<file path="config.mk">
export PLATFORM = ihp-sg13g2
export DESIGN_NAME = pc_fetch_unit
export DESIGN_NICKNAME = d
export VERILOG_FILES = /design/src/rtl/pc_fetch_unit.sv
export SDC_FILE = /design/constraint.sdc
export NUM_CORES = 1
export LEC_CHECK = 0
export BUFFER_PORTS_ARGS = -buffer_cell sg13g2_buf_2
export CORE_MARGIN = 25
export CORE_UTILIZATION = 47
export CTS_CLUSTER_DIAMETER = 40
export DETAILED_ROUTE_END_ITERATION = 6
export HOLD_SLACK_MARGIN = 0.08
export PLACE_DENSITY = 0.81
export SETUP_SLACK_MARGIN = 0.3
export SYNTH_ARGS = -nofsm -noshare
export SYNTH_HDL_FRONTEND = slang
export SYNTH_SLANG_ARGS = --single-unit
</file>
<file path="constraint.sdc">
create_clock -name clk -period 3.5 [get_ports clk]
set_clock_uncertainty 0.05 [all_clocks]
set_input_delay 0.7 -clock clk [delete_from_list [all_inputs] [get_ports clk]]
set_output_delay 0.7 -clock clk [all_outputs]
set_load 0.02 [all_outputs]
</file>
<file path="src/rtl/pc_fetch_unit.sv">
// pc_fetch_unit: architectural PC register and one-instruction-at-a-time
// fetch sequencer. Requests the word at PC, holds it for decode, then commits
// the next PC supplied by new_pc. Stops on the halt encoding or on a
// misaligned next-PC.
module pc_fetch_unit #(
  parameter logic [63:0] RESET_PC   = 64'd0,
  parameter logic [31:0] HALT_INSTR = 32'h0000_0000
) (
  input  logic        clk,
  input  logic        reset,
  input  logic [63:0] new_PC,
  input  logic        stall,
  output logic        imem_req_valid,
  input  logic        imem_req_ready,
  output logic [63:0] imem_req_addr,
  input  logic        imem_rsp_valid,
  input  logic [31:0] imem_rsp_data,
  output logic [63:0] PC,
  output logic [31:0] instr,
  output logic        instr_valid,
  output logic        halted,
  output logic        misaligned,
  output logic [31:0] retired_count
);

  typedef enum logic [2:0] {
    S_START  = 3'd0,
    S_FETCH  = 3'd1,
    S_WAIT   = 3'd2,
    S_ISSUE  = 3'd3,
    S_HALTED = 3'd4
  } state_t;

  state_t      state_q, state_d;
  logic [63:0] pc_q, pc_d;
  logic [31:0] instr_q, instr_d;
  logic        misaligned_q, misaligned_d;
  logic [31:0] retired_count_q, retired_count_d;
  logic        req_valid_q, req_valid_d;
  logic        instr_valid_q, instr_valid_d;
  logic        halted_q, halted_d;

  // Next-state and datapath update for the fetch sequencer.
  always_comb begin
    state_d         = state_q;
    pc_d            = pc_q;
    instr_d         = instr_q;
    misaligned_d    = misaligned_q;
    retired_count_d = retired_count_q;
    case (state_q)
      S_START: begin
        state_d = S_FETCH;
      end
      S_FETCH: begin
        // A response seen here is stale or unsolicited and is dropped.
        if (imem_req_ready) begin
          state_d = S_WAIT;
        end
      end
      S_WAIT: begin
        if (imem_rsp_valid) begin
          instr_d = imem_rsp_data;
          state_d = (imem_rsp_data == HALT_INSTR) ? S_HALTED : S_ISSUE;
        end
      end
      S_ISSUE: begin
        if (!stall) begin
          if (new_PC[1:0] != 2'b00) begin
            misaligned_d = 1'b1;
            state_d      = S_HALTED;
          end else begin
            pc_d            = new_PC;
            retired_count_d = retired_count_q + 32'd1;
            state_d         = S_FETCH;
          end
        end
      end
      S_HALTED: begin
        state_d = S_HALTED;
      end
      default: begin
        state_d = S_START;
      end
    endcase
  end

  // Status outputs are registered from the next state so they line up with state_q.
  always_comb begin
    req_valid_d   = (state_d == S_FETCH);
    instr_valid_d = (state_d == S_ISSUE);
    halted_d      = (state_d == S_HALTED);
  end

  // State and datapath registers with asynchronous reset.
  always_ff @(posedge clk or posedge reset) begin
    if (reset) begin
      state_q         <= S_START;
      pc_q            <= RESET_PC;
      instr_q         <= '0;
      misaligned_q    <= 1'b0;
      retired_count_q <= '0;
      req_valid_q     <= 1'b0;
      instr_valid_q   <= 1'b0;
      halted_q        <= 1'b0;
    end else begin
      state_q         <= state_d;
      pc_q            <= pc_d;
      instr_q         <= instr_d;
      misaligned_q    <= misaligned_d;
      retired_count_q <= retired_count_d;
      req_valid_q     <= req_valid_d;
      instr_valid_q   <= instr_valid_d;
      halted_q        <= halted_d;
    end
  end

  assign imem_req_valid = req_valid_q;
  assign imem_req_addr  = pc_q;
  assign PC             = pc_q;
  assign instr          = instr_q;
  assign instr_valid    = instr_valid_q;
  assign halted         = halted_q;
  assign misaligned     = misaligned_q;
  assign retired_count  = retired_count_q;

endmodule

</file>
==> results of run 1 <==
[area by class of cell]
class / instances / area, um2
Clock inverter: 6 / 32.66
Fill cell: 905 / 6916
Sequential cell: 134 / 6565
Clock buffer: 49 / 1504
Timing Repair Buffer: 330 / 2932
Inverter: 6 / 34.47
Multi-Input combinational cell: 215 / 3045
[metrics by stage]
step | total power, W | cell area, um2 | hold slack (ns) | util [%]
after floorplan | 0.004099 | 10190 | 0.2702 | -
after global placement | 0.004857 | 12580 | 0.2252 | 59.80
after detailed placement | 0.004893 | 12580 | 0.2273 | 59.80
after CTS | 0.006814 | 14110 | 0.2351 | 67.11
after global routing | 0.007022 | 14110 | 0.2485 | 67.11
final | 0.006761 | 14110 | 0.2306 | 67.11
[per-layer routing]
layer	vias up	track usage (%)	wire length (um)
Metal5	-	0	0
Metal4	0	0.1477	166
Metal3	19	14.63	12340
Metal2	1910	20.58	13400
Metal1	2151	-	-
[worst register-to-register path, stage by stage, from the launching register on]
cell and delay, ns:
dfrbpq_1 0.22, nor2b_2 0.18, nand3_1 0.33, buf_1 0.25, buf_1 0.20, buf_1 0.22
mux2_1 0.18
[sequential cells by signal (all words and copies together), names as in the netlist]
name,flops
instr,32
state_q,2
imem_req_valid,1
PC,64
halted,1
misaligned,1
instr_valid,1
retired_count,32
[final timing paths]
path / end / slack (ns) / depth (start not counted)
worst max-delay path: PC[14] / 1.61 / 7
worst min register to register: misaligned / 0.23 / 1
worst min-delay path: misaligned / 0.23 / 1
min in group asynchronous: retired_count[10] / 0.55 / 2
max in group asynchronous: PC[2] / 1.86 / 6
worst max register to register: PC[14] / 1.74 / 6
[cells in the final DEF, fill, tap and decap left out, types with 4 or more instances in the layout]
cell        n
nand2_1    15
nor4_1     10
dfrbpq_1  134
inv_1      11
mux2_1     94
nor2_1      5
or2_1       4
and2_1      7
xnor2_1    26
buf_8      33
buf_16     16
buf_1      34
nand4_1    10
nor2b_1     4
xor2_1      6
buf_2     296
nand3_1    11
[where the power goes]
part	total, W	internal [W]	switching [W]
Sequential	0.00311	0.00285	0.000262
Clock	0.00190	0.00136	0.000545
Combinational	0.00175	0.000788	0.000961
[kinds of logic (layout without fill, tap and decap cells)]
| group | Yosys count | count (layout) | share of synthesized area (%) |
|---|---|---|---|
| flip-flops | 134 | 134 | 64.45 |
| multiplexers | 94 | 94 | 16.74 |
| AND/OR/NAND/NOR | 83 | 83 | 7.980 |
| buffers and inverters | 81 | 391 | 5.664 |
| XOR/XNOR | 32 | 32 | 4.560 |
| AO/OA/AOI/OAI | 6 | 6 | 0.6056 |
==> metrics.txt, run 1 <==
status=finished, violations left; failing checks=fanout limit; crit path capture type=flip-flop; VDD IR max=0.003951 V; Yosys reg bits=134; Final Hold Vio Count=0; Max FO, Critical Path=8; first-pass GRT wire length=36880 um; RSZ-0062 raised after global routing=no; Initial Utilization=48.44%; Via-to-Cell Ratio=5.514; Antenna Nets Post-Route=0; top post-synthesis cells by area=dfrbpq_1 64%, mux2_1 17%, buf_1 5.3%; row cnt=38; syn nets=531; Layout Cells excl Fill=740; Final Routed Wirelength=25910 um; Antenna Cells=0; Setup crit start kind=input pin; P&R area growth vs syn=38.55%; share of layout cells above drive strength 1=47.43%; Synth Flop Type=dfrbpq_1; Setup TNS=0 ns; pins over their slew limit=0; nets@finish=837; die height=197.2 um; Max stage delay cell, worst path=nand3_1; setup bufs post-CTS=0; CTS tree=done; Syn Inst Count=430; slowest cell delay on critical path=0.34 ns; Inserted Clock Buffers=49; Tcrit/Tclk final=54.09%; Post-route DRC=0; most common cell in the netlist=dfrbpq_1; Yosys top cell area share=64.45%; overall fraction of global-route tracks in use=8.683%; clock latency on the worst-skew pair=0.36 ns; tap cells=0; buffers added on ports=296; Crit path top cell by count=buf_1; Pleak=570.5 nW; I/O pins=297; mapped cell area=10190 um2; placed insts=685; fin crit period=1.893 ns; CTS resizes=0; Longest Clk Path Bufs=3; Final HPWL DP=21220 um; total number of vias=4080; syn_area_per_cell=23.69 um2; hold_sp=misaligned; pre-CTS setup slack=1.222 ns; Reg2Reg Launch Point=state_q[0]; die area=38890 um2; Synthesis Warnings=1; Slew headroom=83.19%; Worst-Margin Slew=0.4214 ns; crit path from=new_PC[0]; Cell Chain, Critical Path=buf_2 > nor2_2 > nand3_1 > buf_1 > buf_1 > buf_1 > mux2_1; Worst EP arrival=2.08 ns; Pwr per Cell Area=479.1 nW/um2; most frequent cells after synthesis=134 x dfrbpq_1, 94 x mux2_1, 75 x buf_1; hold_buf cts=0; vias in the first global route=4473; Sink Count=134; HP Class=reg2reg; largest delay contributor family on the critical path=buffers and inverters; Max Clk Rate=0.5282 GHz; Die Wd=197.2 um; Iter 0 DRT Violations=182; Unique masters post-synth=27; max-fanout violation count=1; Required @ worst endpoint=3.69 ns; grt total ovfl=0; CTS Root Cell=buf_8; post-synth top area cell=dfrbpq_1; crit path kind=in2reg; Final Setup Violations=0; Setup WS post-layout=1.607 ns; RePlAce Congestion=0.6346; H-tree levels=5; WP buf/inv=4; largest net degree at the start of global routing=17; max-cap violation count=0; Worst-path clk slew=0.02 ns; WL/cell=35.01 um; DRT Pass-1 Iters=4; Core Box Area=21030 um2; initial antenna violation count=0; sequential share of the synthesized area=64.45%
(Power assumes the default switching activity.)
==> run 2: changes to the inputs <==
clock period = 1.8 ns   (was 3.5 ns; I/O delays follow)
==> metrics.txt, run 2 (synthesis results as in run 1) <==
status=finished, violations left; failing checks=fanout limit; switch share=26.04% (-0.12 points); hold_buf cts=0 (unchanged); crit path capture type=flip-flop; nets@finish=851 (+1.7%); total number of vias=4167 (+2.1%); Antenna Nets Post-Route=0 (unchanged); buffers added on ports=296 (unchanged); pins over their slew limit=0 (unchanged); max-cap violation count=0 (unchanged); WL/cell=34.73 um (-0.80%); Reg2Reg Launch Point=state_q[0]; tap cells=0 (unchanged); max-fanout violation count=1 (unchanged); max reg flops=64 (unchanged); vias in the first global route=4527 (+1.2%); H-tree levels=5 (unchanged); Longest Clk Path Bufs=3 (unchanged); Sink Count=134 (unchanged); initial antenna violation count=0 (unchanged); Required @ worst endpoint=1.98 ns (-1.71 ns); Post-route DRC=0 (unchanged); CTS Root Cell=buf_8; Worst-Margin Slew=0.3618 ns (-0.05964 ns); I/O pins=297 (unchanged); Max FO, Critical Path=8 (unchanged); largest net degree at the start of global routing=17 (unchanged); WP buf/inv=2 (-2); Iter 0 DRT Violations=222 (+22%); Pleak=558.5 nW (-2.1%); RSZ-0062 raised after global routing=no; crit path kind=reg2reg; Worst-path clk slew=0.03 ns (about the same); die height=197.2 um (unchanged); share of layout cells above drive strength 1=48.14% (+0.71 points); Via-to-Cell Ratio=5.527 (+0.24%); DRT Pass-1 Iters=4 (unchanged); grt total ovfl=0 (unchanged); die area=38890 um2 (unchanged); Final HPWL DP=21560 um (+1.6%); Max stage delay cell, worst path=dfrbpq_1; row cnt=38 (unchanged); Psw=0.003429 W (+94%); largest delay contributor family on the critical path=simple AND/OR/NAND/NOR gates; Worst EP arrival=1.55 ns (-0.53 ns); hold_sp=new_PC[38]; slowest cell delay on critical path=0.22 ns (-0.12 ns); Pwr per Cell Area=919.3 nW/um2 (+92%); worst r2r path cells=7 (+1); P&R area growth vs syn=40.61%; Flop pwr share=45.8% (-0.2 points); Cell Chain, Critical Path=nor2b_2 > nand4_1 > buf_1 > nor4_2 > buf_8 > nand4_1 > xnor2_1; Die Wd=197.2 um (unchanged); Final Setup Violations=0 (unchanged); HP Class=in2reg; hold depth=2 (+1); commonest non-fill, non-tap cell in the layout=buf_2; Max Clk Rate=0.7310 GHz; Reg2Reg Setup Slack=0.43 ns (-1.31 ns); P_int=0.009738 W (+95%); Pwr Total=0.01317 W (+95%); fin crit period=1.368 ns; Initial Utilization=48.44% (unchanged); Setup crit start kind=flip-flop; Final Hold Vio Count=0 (unchanged); overall fraction of global-route tracks in use=8.725% (+0.042 points); Gate power share=26.2% (+0.3 points); commonest non-fill, non-tap cells in the layout=301 x buf_2, 134 x dfrbpq_1, 94 x mux2_1; Tcrit/Tclk final=76.00%; Core Box Area=21030 um2 (unchanged); Slew headroom=85.57% (+2.4 points); clock share of power=28.0% (about the same); Inserted Clock Buffers=49 (unchanged); Min-Delay Endpoint=PC[38]; RePlAce Congestion=0.6420 (+1.2%); Setup TNS=0 ns (unchanged); first-pass GRT wire length=37090 um (+0.57%); Final Routed Wirelength=26180 um (+1.1%); VDD IR max=0.008260 V (+110%); worst reg2reg path endpoint=retired_count[25]; CTS tree=done; clock latency on the worst-skew pair=0.36 ns (about the same); Antenna Cells=0 (unchanged); Crit path top cell by count=nand4_1
==> run 2: metrics by stage <==
step	setup slack, ns	instances	util [%]	area [um2]	hold WS (ns)
floorplan	0.2945	430	-	10190	0.2703
global placement	0.2130	694	60.46	12710	0.2220
detailed placement	0.1432	694	60.46	12710	0.2300
CTS	0.3170	751	67.99	14300	0.1112
global route	0.3075	754	68.11	14320	0.1150
finish	0.4320	754	68.11	14320	0.1430
==> run 2: power groups by stage <==
stage,Clock (W),Combinational [W],Sequential (W)
after floorplan,0,0.00144,0.00652
after global placement,0,0.00345,0.00603
after detailed placement,0,0.00349,0.00606
after CTS,0.00374,0.00350,0.00604
after global routing,0.00387,0.00365,0.00614
final,0.00368,0.00345,0.00603
==> run 2: how the worst max path moves through the flow <==
stage / endpoint / depth (start not counted) / slack [ns] / from
3_5_place_dp: retired_count[31] / 6 / 0.14 / new_PC[0]
5_1_grt: PC[8] / 6 / 0.31 / state_q[0]
6_report: retired_count[25] / 7 / 0.43 / state_q[0]
2_1_floorplan: retired_count[25] / 5 / 0.29 / new_PC[0]
4_1_cts: PC[47] / 6 / 0.32 / state_q[0]
3_3_place_gp: retired_count[20] / 7 / 0.21 / new_PC[0]
==> run 2: area by class of cell <==
cell class / instances / area, um2
Inverter: 6 / 38.10
Clock buffer: 49 / 1504
Timing Repair Buffer: 344 / 3139
Multi-Input combinational cell: 215 / 3045
Sequential cell: 134 / 6565
Fill cell: 913 / 6706
Clock inverter: 6 / 32.66
==> run 2: worst reg2reg max path, stage by stage (launching register included) <==
cell	delay [ns]
dfrbpq_1	0.22
nor2b_2	0.18
nand4_1	0.14
buf_1	0.11
nor4_2	0.16
buf_8	0.13
nand4_1	0.13
xnor2_1	0.12
==> run 2: per-layer routing <==
metal | GRT usage [%] | up-vias | part of all wire (%) | routed length [um]
Metal3 | 14.59 | 34 | 48 | 12510
Metal1 | - | 2174 | - | -
Metal5 | 0 | - | 0 | 0
Metal2 | 20.98 | 1959 | 52 | 13520
Metal4 | 0 | 0 | 0.56 | 147
==> run 2: repair_timing <==
action | 4_1_cts | 5_1_grt
resized for setup | 0 | 2
endpoints found under the setup margin | 7 | 35
setup buffers | 2 | 3
pin swaps | 2 | 2
hold endpoints to repair | 0 | 0
==> run 3: changes to the inputs <==
clock period = 1.4 ns   (was 1.8 ns; I/O delays follow)
==> metrics.txt, run 3 (synthesis results as in run 1) <==
Max Clk Rate=0.7617 GHz (+4.2%); P&R area growth vs syn=68.44%; first-pass GRT wire length=46690 um (+26%); max-cap violation count=0 (unchanged); tap cells=0 (unchanged); Flop pwr share=43.6% (-2.2 points); Die Wd=197.2 um (unchanged); RePlAce Congestion=0.6255 (-2.6%); CTS Root Cell=buf_8; nets@finish=1005 (+18%); total number of vias=5389 (+29%); Reg2Reg Setup Slack=0.09 ns (-0.34 ns); share of layout cells above drive strength 1=46.75% (-1.4 points); Reg2Reg Launch Point=state_q[0]; Antenna Cells=0 (unchanged); Post-route DRC=0 (unchanged); Setup crit start kind=flip-flop; P_int=0.01302 W (+34%); fin crit period=1.313 ns (-0.05525 ns); Pwr Total=0.01803 W (+37%); Slew headroom=88.16% (+2.6 points); clock share of power=27.1% (-0.9 points); Layout Cells excl Fill=909 (+21%); Max FO, Critical Path=5 (-3); CTS tree=done; crit path from=state_q[0]; crit path capture type=flip-flop; DRT Pass-1 Iters=5 (+1); commonest non-fill, non-tap cell in the layout=buf_2; Pleak=461.3 nW (-17%); Psw=0.005008 W (+46%); initial antenna violation count=0 (unchanged); Inserted Clock Buffers=49 (unchanged); max reg flops=64 (unchanged); Antenna Nets Post-Route=0 (unchanged); Via-to-Cell Ratio=5.928 (+7.3%); HP Class=in2async; Required @ worst endpoint=1.59 ns (-0.39 ns); die area=38890 um2 (unchanged); row cnt=38 (unchanged); placed insts=714 (+2.9%); Setup TNS=0 ns (unchanged); pins over their slew limit=0 (unchanged); status=finished, violations left; Worst-Margin Slew=0.2968 ns (-0.06501 ns); Final HPWL DP=21570 um (about the same); H-tree levels=5 (unchanged); WL/cell=38.75 um (+12%); Core Box Area=21030 um2 (unchanged); Final Hold Vio Count=0 (unchanged); filler cell count=641 (-30%); Longest Clk Path Bufs=3 (unchanged); worst reg2reg path endpoint=retired_count[12]; Pwr per Cell Area=1051 nW/um2 (+14%); grt total ovfl=0 (unchanged); clock latency on the worst-skew pair=0.36 ns (about the same); VDD IR max=0.03682 V (+350%); Worst-path clk slew=0.03 ns (about the same); failing checks=fanout limit; Initial Utilization=48.44% (unchanged); switch share=27.77% (+1.7 points); max-fanout violation count=1 (unchanged); commonest non-fill, non-tap cells in the layout=301 x buf_2, 123 x dfrbpq_1, 94 x mux2_1, 94 x dlygate4sd3_1, 63 x buf_8; Sink Count=134 (unchanged); Final Routed Wirelength=35220 um (+35%); Tcrit/Tclk final=93.77% (+18 points); overall fraction of global-route tracks in use=11.05% (+2.3 points); I/O pins=297 (unchanged); die height=197.2 um (unchanged); RSZ-0062 raised after global routing=yes; Final Setup Violations=0 (unchanged); crit path kind=reg2reg; buffers added on ports=296 (unchanged); worst r2r path cells=8 (+1); worst hold margin=0.1803 ns (+0.03733 ns); Gate power share=29.3% (+3.1 points); Worst EP arrival=1.50 ns (-0.05 ns); Iter 0 DRT Violations=436 (+96%); vias in the first global route=5414 (+20%); largest net degree at the start of global routing=17 (unchanged)
[run 3: changes by cell type in the layout (fill, tap and decap cells not counted), sizes merged]
cell / previous run / this run
dlygate4sd3: 0 / 94
buf: 393 / 454
[run 3: metal layers]
metal   vias to the layer above  wire, um  share of wire [%]  GRT usage, %
Metal1                     2488         -                  -             -
Metal2                     2685     19060                 54         28.81
Metal3                      212     14690                 42         16.36
Metal4                        4      1428                4.1        0.4545
Metal5                        -        40               0.11             0
[run 3: worst max-delay path by stage]
stage | endpoint | slack [ns] | cells after the start
after floorplan | retired_count[25] | -0.02 | 5
after global placement | retired_count[31] | -0.07 | 8
after detailed placement | retired_count[31] | -0.11 | 8
after CTS | retired_count[31] | 0.12 | 7
after global routing | retired_count[11] | -0.003 | 7
final | retired_count[12] | 0.09 | 8
[run 3: metrics by stage]
| step | area, um2 | util, % | setup WS (ns) |
|---|---|---|---|
| detailed placement | 13030 | 61.94 | -0.1057 |
| global route | 17160 | 81.59 | -0.003365 |
| CTS | 16430 | 78.15 | 0.1228 |
| floorplan | 10230 | - | -0.01905 |
| global placement | 13030 | 61.94 | -0.07384 |
| finish | 17160 | 81.59 | 0.08723 |
[run 3: cell type report]
class                           instances  area (um2)  share of cell area [%]
Sequential cell                       134        6584                   38.38
Timing Repair Buffer                  498        5875                   34.24
Multi-Input combinational cell        215        3106                   18.10
Clock buffer                           50        1511                   8.809
Inverter                                6       47.17                  0.2750
Clock inverter                          6       32.66                  0.1904
[run 3: worst max-delay path, cell delays in order, from the launching register on]
cell      delay (ns)
dfrbpq_2        0.19
nor2b_2         0.11
buf_1           0.14
nand3_1         0.13
buf_4           0.11
buf_1           0.07
nor4_2          0.17
buf_1           0.12
xor2_1          0.10
[run 3: what timing repair did]
item,4_1_cts,5_1_grt
endpoints found under the setup margin,130,139
hold buffers,93,1
pin swaps,14,16
setup buffers,18,27
gates resized for setup,37,60
hold endpoints to repair,93,1
[run 3: power by group through the flow]
stage | logic [W] | clock network, W | registers (W)
floorplan | 0.00186 | 0 | 0.00839
global placement | 0.00448 | 0 | 0.00771
detailed placement | 0.00454 | 0 | 0.00776
CTS | 0.00480 | 0.00482 | 0.00776
global route | 0.00552 | 0.00510 | 0.00798
finish | 0.00528 | 0.00489 | 0.00787
